<file path="config.mk">
export PLATFORM = asap7
export DESIGN_NAME = html_tag_parser
export DESIGN_NICKNAME = d
export VERILOG_FILES = /design/src/rtl/html_tag_parser.sv
export SDC_FILE = /design/constraint.sdc
export NUM_CORES = 1
export LEC_CHECK = 0
export BUFFER_PORTS_ARGS = -buffer_cell BUFx2_ASAP7_75t_R
export CAP_MARGIN = 10
export CORE_MARGIN = 1
export CORE_UTILIZATION = 30
export CORNER = TC
export CTS_BUF_LIST = BUFx4_ASAP7_75t_R BUFx8_ASAP7_75t_R
export DETAILED_ROUTE_END_ITERATION = 8
export SLEW_MARGIN = 5
export SYNTH_ARGS = -nofsm -noshare
export SYNTH_HDL_FRONTEND = slang
export SYNTH_SLANG_ARGS = --single-unit
</file>
<file path="constraint.sdc">
# times in ps, capacitances in fF
create_clock -name i_clock -period 660 [get_ports i_clock]
set_input_delay 99 -clock i_clock [delete_from_list [all_inputs] [get_ports i_clock]]
set_output_delay 99 -clock i_clock [all_outputs]
set_load 1 [all_outputs]
</file>
<file path="src/rtl/html_tag_parser.sv">
// html_tag_parser: streaming HTML-subset tokenizer. It accepts one ASCII char
// per enabled edge and emits registered one-cycle tag/attribute/text tokens.
// Tag and attribute names share one shift buffer, because a tag name and an
// attribute name are never being collected at the same time.

`ifndef CHAR_BITES
`define CHAR_BITES 8
`endif

module html_tag_parser #(
  parameter int NAME_LEN = 10
) (
  input  logic                   i_clock,
  input  logic                   i_reset,
  input  logic                   i_state_enable,
  input  logic [`CHAR_BITES-1:0] i_char,
  input  logic                   i_char_valid,
  output logic                   o_tag_valid,
  output logic [1:0]             o_tag_id,
  output logic                   o_tag_is_close,
  output logic                   o_attr_valid,
  output logic [1:0]             o_attr_id,
  output logic [3:0]             o_attr_value,
  output logic                   o_text_valid,
  output logic [`CHAR_BITES-1:0] o_text_char,
  output logic                   o_has_finished,
  output logic                   o_error
);

  // Name length counter must hold NAME_LEN+1 (overflow marker) and at least 10.
  localparam int LEN_W_MIN = $clog2(NAME_LEN + 2);
  localparam int LEN_W     = (LEN_W_MIN > 4) ? LEN_W_MIN : 4;
  localparam int BUF_W     = NAME_LEN * 8;
  localparam logic [LEN_W-1:0] LEN_SAT = LEN_W'(NAME_LEN + 1);

  localparam logic [7:0] C_NUL = 8'h00;
  localparam logic [7:0] C_LT  = 8'h3C;
  localparam logic [7:0] C_GT  = 8'h3E;
  localparam logic [7:0] C_SL  = 8'h2F;
  localparam logic [7:0] C_SP  = 8'h20;
  localparam logic [7:0] C_EQ  = 8'h3D;

  typedef enum logic [2:0] {
    ST_TEXT,
    ST_TAG_OPEN,
    ST_TAG_NAME,
    ST_ATTR_SEP,
    ST_ATTR_NAME,
    ST_ATTR_VALUE,
    ST_DONE,
    ST_ERR
  } state_t;

  function automatic logic is_letter(input logic [7:0] c);
    return ((c >= 8'h61) && (c <= 8'h7A)) || ((c >= 8'h41) && (c <= 8'h5A));
  endfunction

  function automatic logic is_digit(input logic [7:0] c);
    return (c >= 8'h30) && (c <= 8'h39);
  endfunction

  // The buffer is a left-shifting register cleared on the first char, so a
  // name of exactly lit_len chars sits right-aligned like a hex string literal.
  function automatic logic name_is(input logic [79:0] nm, input logic [LEN_W-1:0] len,
                                   input logic [79:0] lit, input int lit_len);
    return (lit_len <= NAME_LEN) && (int'(len) == lit_len) && (nm == lit);
  endfunction

  function automatic logic [1:0] tag_lookup(input logic [79:0] nm, input logic [LEN_W-1:0] len);
    logic [1:0] id;
    if (name_is(nm, len, 80'h626F6479, 4)) begin            // "body"
      id = 2'd1;
    end else if (name_is(nm, len, 80'h70, 1)) begin         // "p"
      id = 2'd2;
    end else begin
      id = 2'd0;
    end
    return id;
  endfunction

  function automatic logic [1:0] attr_lookup(input logic [79:0] nm, input logic [LEN_W-1:0] len);
    logic [1:0] id;
    if (name_is(nm, len, 80'h6261636B67726F756E64, 10)) begin  // "background"
      id = 2'd1;
    end else if (name_is(nm, len, 80'h636F6C6F72, 5)) begin    // "color"
      id = 2'd2;
    end else if (name_is(nm, len, 80'h73697A65, 4)) begin      // "size"
      id = 2'd3;
    end else begin
      id = 2'd0;
    end
    return id;
  endfunction

  state_t           r_state, w_state_nxt;
  logic [BUF_W-1:0] r_name, w_name_nxt;
  logic [LEN_W-1:0] r_len, w_len_nxt;
  logic             r_close, w_close_nxt;
  logic [3:0]       r_value, w_value_nxt;
  logic             r_have_digit, w_have_digit_nxt;
  logic             r_tag_valid, w_tag_valid_nxt;
  logic [1:0]       r_tag_id, w_tag_id_nxt;
  logic             r_tag_close, w_tag_close_nxt;
  logic             r_attr_valid, w_attr_valid_nxt;
  logic [1:0]       r_attr_id, w_attr_id_nxt;
  logic [3:0]       r_attr_value, w_attr_value_nxt;
  logic             r_text_valid, w_text_valid_nxt;
  logic [7:0]       r_text_char, w_text_char_nxt;
  logic             r_finished, w_finished_nxt;
  logic             r_error, w_error_nxt;

  logic [BUF_W+7:0] w_name_cat;
  logic [BUF_W-1:0] w_name_app;
  logic [BUF_W-1:0] w_name_first;
  logic [LEN_W-1:0] w_len_inc;
  logic [79:0]      w_name80;
  logic [7:0]       w_value_calc;
  logic [3:0]       w_value_sat;
  logic             w_in_tag;

  assign w_name_cat   = {r_name, i_char};
  // Chars past NAME_LEN are counted but not stored.
  assign w_name_app   = (int'(r_len) < NAME_LEN) ? w_name_cat[BUF_W-1:0] : r_name;
  assign w_name_first = BUF_W'(i_char);
  assign w_len_inc    = (r_len == LEN_SAT) ? r_len : (r_len + LEN_W'(1));
  assign w_name80     = 80'(r_name);
  assign w_value_calc = ({4'h0, r_value} * 8'd10) + {4'h0, i_char[3:0]};
  assign w_value_sat  = (w_value_calc > 8'd15) ? 4'hF : w_value_calc[3:0];

  // Next-state and next-output logic; token pulses default low every cycle.
  always_comb begin
    w_state_nxt      = r_state;
    w_name_nxt       = r_name;
    w_len_nxt        = r_len;
    w_close_nxt      = r_close;
    w_value_nxt      = r_value;
    w_have_digit_nxt = r_have_digit;
    w_tag_valid_nxt  = 1'b0;
    w_tag_id_nxt     = 2'd0;
    w_tag_close_nxt  = 1'b0;
    w_attr_valid_nxt = 1'b0;
    w_attr_id_nxt    = 2'd0;
    w_attr_value_nxt = 4'd0;
    w_text_valid_nxt = 1'b0;
    w_text_char_nxt  = 8'd0;
    w_finished_nxt   = r_finished;
    w_error_nxt      = r_error;
    w_in_tag         = (r_state == ST_TAG_OPEN) || (r_state == ST_TAG_NAME) ||
                       (r_state == ST_ATTR_SEP) || (r_state == ST_ATTR_NAME) ||
                       (r_state == ST_ATTR_VALUE);

    if (!i_char_valid) begin
      w_state_nxt = r_state;
    end else if (w_in_tag && ((i_char == C_LT) || (i_char == C_NUL))) begin
      // A tag interrupted by a new '<' or end-of-stream is malformed.
      w_state_nxt    = ST_ERR;
      w_error_nxt    = 1'b1;
      w_finished_nxt = r_finished | (i_char == C_NUL);
    end else begin
      case (r_state)
        ST_TEXT: begin
          if (i_char == C_LT) begin
            w_state_nxt = ST_TAG_OPEN;
            w_close_nxt = 1'b0;
          end else if (i_char == C_NUL) begin
            w_state_nxt    = ST_DONE;
            w_finished_nxt = 1'b1;
          end else begin
            w_text_valid_nxt = 1'b1;
            w_text_char_nxt  = i_char;
          end
        end
        ST_TAG_OPEN: begin
          if ((i_char == C_SL) && !r_close) begin
            w_close_nxt = 1'b1;
          end else if (is_letter(i_char)) begin
            w_state_nxt = ST_TAG_NAME;
            w_name_nxt  = w_name_first;
            w_len_nxt   = LEN_W'(1);
          end else begin
            w_state_nxt = ST_ERR;
            w_error_nxt = 1'b1;
          end
        end
        ST_TAG_NAME: begin
          if (is_letter(i_char)) begin
            w_name_nxt = w_name_app;
            w_len_nxt  = w_len_inc;
          end else if ((i_char == C_SP) || (i_char == C_GT)) begin
            w_tag_valid_nxt = 1'b1;
            w_tag_id_nxt    = tag_lookup(w_name80, r_len);
            w_tag_close_nxt = r_close;
            w_state_nxt     = (i_char == C_SP) ? ST_ATTR_SEP : ST_TEXT;
          end else begin
            w_state_nxt = ST_ERR;
            w_error_nxt = 1'b1;
          end
        end
        ST_ATTR_SEP: begin
          if (i_char == C_SP) begin
            w_state_nxt = ST_ATTR_SEP;
          end else if (i_char == C_GT) begin
            w_state_nxt = ST_TEXT;
          end else if (is_letter(i_char) && !r_close) begin
            w_state_nxt = ST_ATTR_NAME;
            w_name_nxt  = w_name_first;
            w_len_nxt   = LEN_W'(1);
          end else begin
            w_state_nxt = ST_ERR;
            w_error_nxt = 1'b1;
          end
        end
        ST_ATTR_NAME: begin
          if (is_letter(i_char)) begin
            w_name_nxt = w_name_app;
            w_len_nxt  = w_len_inc;
          end else if (i_char == C_EQ) begin
            w_state_nxt      = ST_ATTR_VALUE;
            w_value_nxt      = 4'd0;
            w_have_digit_nxt = 1'b0;
          end else begin
            w_state_nxt = ST_ERR;
            w_error_nxt = 1'b1;
          end
        end
        ST_ATTR_VALUE: begin
          if (is_digit(i_char)) begin
            w_value_nxt      = w_value_sat;
            w_have_digit_nxt = 1'b1;
          end else if (((i_char == C_SP) || (i_char == C_GT)) && r_have_digit) begin
            w_attr_valid_nxt = 1'b1;
            w_attr_id_nxt    = attr_lookup(w_name80, r_len);
            w_attr_value_nxt = r_value;
            w_state_nxt      = (i_char == C_SP) ? ST_ATTR_SEP : ST_TEXT;
          end else begin
            w_state_nxt = ST_ERR;
            w_error_nxt = 1'b1;
          end
        end
        ST_DONE: begin
          w_state_nxt = ST_DONE;
        end
        ST_ERR: begin
          w_error_nxt = 1'b1;
          if (i_char == C_NUL) begin
            w_finished_nxt = 1'b1;
          end else begin
            w_finished_nxt = r_finished;
          end
        end
        default: begin
          w_state_nxt = ST_ERR;
          w_error_nxt = 1'b1;
        end
      endcase
    end
  end

  // State, buffers and output registers; reset or dropped enable clears all.
  always_ff @(posedge i_clock) begin
    if (i_reset || !i_state_enable) begin
      r_state      <= ST_TEXT;
      r_name       <= '0;
      r_len        <= '0;
      r_close      <= 1'b0;
      r_value      <= 4'd0;
      r_have_digit <= 1'b0;
      r_tag_valid  <= 1'b0;
      r_tag_id     <= 2'd0;
      r_tag_close  <= 1'b0;
      r_attr_valid <= 1'b0;
      r_attr_id    <= 2'd0;
      r_attr_value <= 4'd0;
      r_text_valid <= 1'b0;
      r_text_char  <= 8'd0;
      r_finished   <= 1'b0;
      r_error      <= 1'b0;
    end else begin
      r_state      <= w_state_nxt;
      r_name       <= w_name_nxt;
      r_len        <= w_len_nxt;
      r_close      <= w_close_nxt;
      r_value      <= w_value_nxt;
      r_have_digit <= w_have_digit_nxt;
      r_tag_valid  <= w_tag_valid_nxt;
      r_tag_id     <= w_tag_id_nxt;
      r_tag_close  <= w_tag_close_nxt;
      r_attr_valid <= w_attr_valid_nxt;
      r_attr_id    <= w_attr_id_nxt;
      r_attr_value <= w_attr_value_nxt;
      r_text_valid <= w_text_valid_nxt;
      r_text_char  <= w_text_char_nxt;
      r_finished   <= w_finished_nxt;
      r_error      <= w_error_nxt;
    end
  end

  assign o_tag_valid    = r_tag_valid;
  assign o_tag_id       = r_tag_id;
  assign o_tag_is_close = r_tag_close;
  assign o_attr_valid   = r_attr_valid;
  assign o_attr_id      = r_attr_id;
  assign o_attr_value   = r_attr_value;
  assign o_text_valid   = r_text_valid;
  assign o_text_char    = r_text_char;
  assign o_has_finished = r_finished;
  assign o_error        = r_error;

endmodule

</file>
==> flow_metrics.tcl <==
set metrics [dict create \
    required_ps 732 \
    worstSetupStartpoint "r_state[1]" \
    overflow 0 \
    cp.arrival_ps 556 \
    crit_chain "AND2x2 > XNOR2x2 > OA21x2 > AND3x1 > BUFx3 > AOI211x1 > AO21x2" \
    vias_per_cell 7.705 \
    rr_endpoint "r_name[55]" \
    num_vias 6480 \
    root_buffer "BUFx4" \
    numPortBuffers 33 \
    p_per_area_nw_per_um2 4327 \
    finalMaxSlewViolations 0 \
    post_cts.repair.setup_buffers 0 \
    yosys_register_bits 115 \
    postCtsHoldBufs 0 \
    cts_tree "built" \
    die-width_um 19.41 \
    synth-main-ff-cell "DFFHQNx1" \
    wl_per_cell_um 2.285 \
    crit_type "reg2reg" \
    period_needed_ps 484.0 \
    grt_pass1_wl_mm 3.050 \
    grt_max_degree 57 \
    fin_crit_sh 0.7333 \
    async_flop_share 0 \
    r2r_slack_ps 176 \
    slew_headroom 0.2777 \
    cts.repair.resized 0 \
    gr-usage-m4 0.01547 \
    cap_violations 0 \
    grt_pass1_vias 5969 \
    finalPower_uw 422.4 \
    dpl.hpwl_mm 1.270 \
    finalSetupViolations 0 \
    syn_nets 709 \
    max_stage_delay_ps 100 \
    yosysWarnings 1 \
    rsz0062_at_grt "no" \
    insertedDiodeCount 0 \
    dr_wl_m3_um 952 \
    cp-start-kind "register" \
    globalplace.congestion 0.5586 \
    endpoint "r_name[55]" \
    drt-pass1-iter-count 4 \
    critPathMaxFanout 40 \
    critical-path-slowest-cell "DFFHQNx1" \
    grt_use_total 0.06229 \
    netlist_instances 696 \
    post-route-drc-count 0 \
    drt-total-wl_mm 1.922 \
    synthMostInstantiatedCell "DFFHQNx1" \
    final_layout_size_suffix_gt1_frac 0.2581 \
    insertion_delay_ps 80 \
    yosysSeqAreaShare 0.3688 \
    row_count 64 \
    cts_max_path_buffers 2 \
    gr-usage-m2 0.1442 \
    die-area_um2 376.7 \
    avgSynthCellArea_um2 0.1306 \
    synth.area.top_cells "DFFHQNx1 37%, AOI211x1 11%, NOR2x1 6.2%, AND4x1 5.5%, AO21x2 4.5%" \
    cts_sinks 115 \
    synth_cell_types 35 \
    top_usage_layer "M2" \
    hold_slack_ps 44.22 \
    first_iter_violations 160 \
    synth.cell_area_um2 90.92 \
    core-area_um2 299.5 \
    wl_m4_um 129 \
    fmax_ghz 2.066 \
    yosysTopAreaCell "DFFHQNx1" \
    ios 34 \
    status "complete, no violations" \
    vdd_ir_drop_max_mv 1.215 \
    initial_utilization 0.3035 \
    worst_pin_slew_ps 231.1 \
    skew_ps 5.830 \
    use_m3 0.1227 \
    r2r_cells 7 \
    tns_ps 0 \
    cts_max_level 4 \
    path_clk_slew_ps 19 \
    die_h_um 19.41 \
    hp-start "i_char[7]" \
    synthTopCellsByCount "115 x DFFHQNx1, 69 x INVx1, 64 x NOR2x1" \
    syn_to_final_growth_pct 7.376 \
    drtAntennaViolNets 0 \
    leakage_nw 86.40 \
    nets 713 \
    r2r-start "r_state[1]" \
    finalHoldViolations 0 \
    cts-buffers-inserted 17 \
    wirelength_m2_um 782 \
    holdCritPathClass "in2reg" \
    critPathCaptureType "register" \
    synth_top_area_share 0.3688 \
]
## how the worst min path moves through the flow
stage,end,slack (ps),depth (start not counted)
floorplan,o_error,50,1
global placement,o_error,52,1
detailed placement,o_error,53,1
CTS,o_text_char[7],42,2
global route,o_text_char[7],39,2
finish,o_text_char[7],44,2
## cells by family (layout without fill, tap and decap cells)
group	count (synthesis)	count (layout)	share of synthesized area
flip-flops	115	115	0.3688
AND/OR/NAND/NOR	254	254	0.2683
buffers and inverters	124	141	0.08387
XOR/XNOR	3	3	0.005292
AO/OA/AOI/OAI	198	198	0.2700
adder cells (fa/ha/maj)	2	2	0.003688
## sequential cells by signal, indices dropped and copies added, names as in the netlist, 2 cells and up
signal and count:
o_attr_id 2, o_text_char 8, o_tag_id 2, r_name 80
r_state 3, r_value 4, o_attr_value 4, r_len 4
## per-layer routing
| metal | vias to the layer above | part of all wire |
|---|---|---|
| M1 | 2514 | - |
| M2 | 3550 | 0.41 |
| M3 | 353 | 0.50 |
| M4 | 63 | 0.067 |
| M5 | 0 | 0.030 |
| M6 | 0 | 0 |
| M7 | - | 0 |
## critical path: cells and delay by family, from the launching register on
kind | cells | cell delay [ps]
xor+xnor | 1 | 35
simple gates | 2 | 133
buf+inv | 1 | 83
flops | 1 | 100
compound gates | 3 | 100
## cell type report
class / instances / area [µm²]
Clock buffer: 18 / 3.003
Clock inverter: 14 / 1.502
Fill cell: 1392 / 201.9
Inverter: 69 / 3.018
Multi-Input combinational cell: 457 / 49.76
Sequential cell: 115 / 33.53
Tap cell: 128 / 3.732
Timing Repair Buffer: 40 / 3.076
## where the power goes
group	total, mW	switching (mW)	internal [mW]
Sequential	0.207	0.000196	0.207
Clock	0.195	0.0968	0.0979
Combinational	0.0204	0.0158	0.00456
## stage by stage
stage / utilization / instance area [µm²] / instances / setup slack [ps]
global route: 0.3259 / 97.63 / 841 / 163.8
detailed placement: 0.3109 / 93.12 / 809 / 160.5
CTS: 0.3259 / 97.63 / 841 / 189.2
global placement: 0.3109 / 93.12 / 809 / 165.1
finish: 0.3259 / 97.63 / 841 / 176.0
floorplan: - / 90.92 / 696 / 248.8
## placed cells by master, fill, tap and decap left out, drive strengths merged
master	count
AOI211	56
OR4	23
OR5	9
NOR2	64
OA21	14
AO221	1
OA211	17
OAI21	5
AND4	49
XNOR2	1
BUF	58
INV	82
AO32	7
XOR2	2
MAJ	1
AO21	81
FA	1
NAND3	5
AND2	28
AOI21	14
OA22	1
NOR3	2
DFFHQN	115
AND5	10
OR2	8
OAI22	1
NAND2	23
AND3	24
OR3	9
CKINVDC	1
AOI221	1
(Power assumes the default switching activity.)
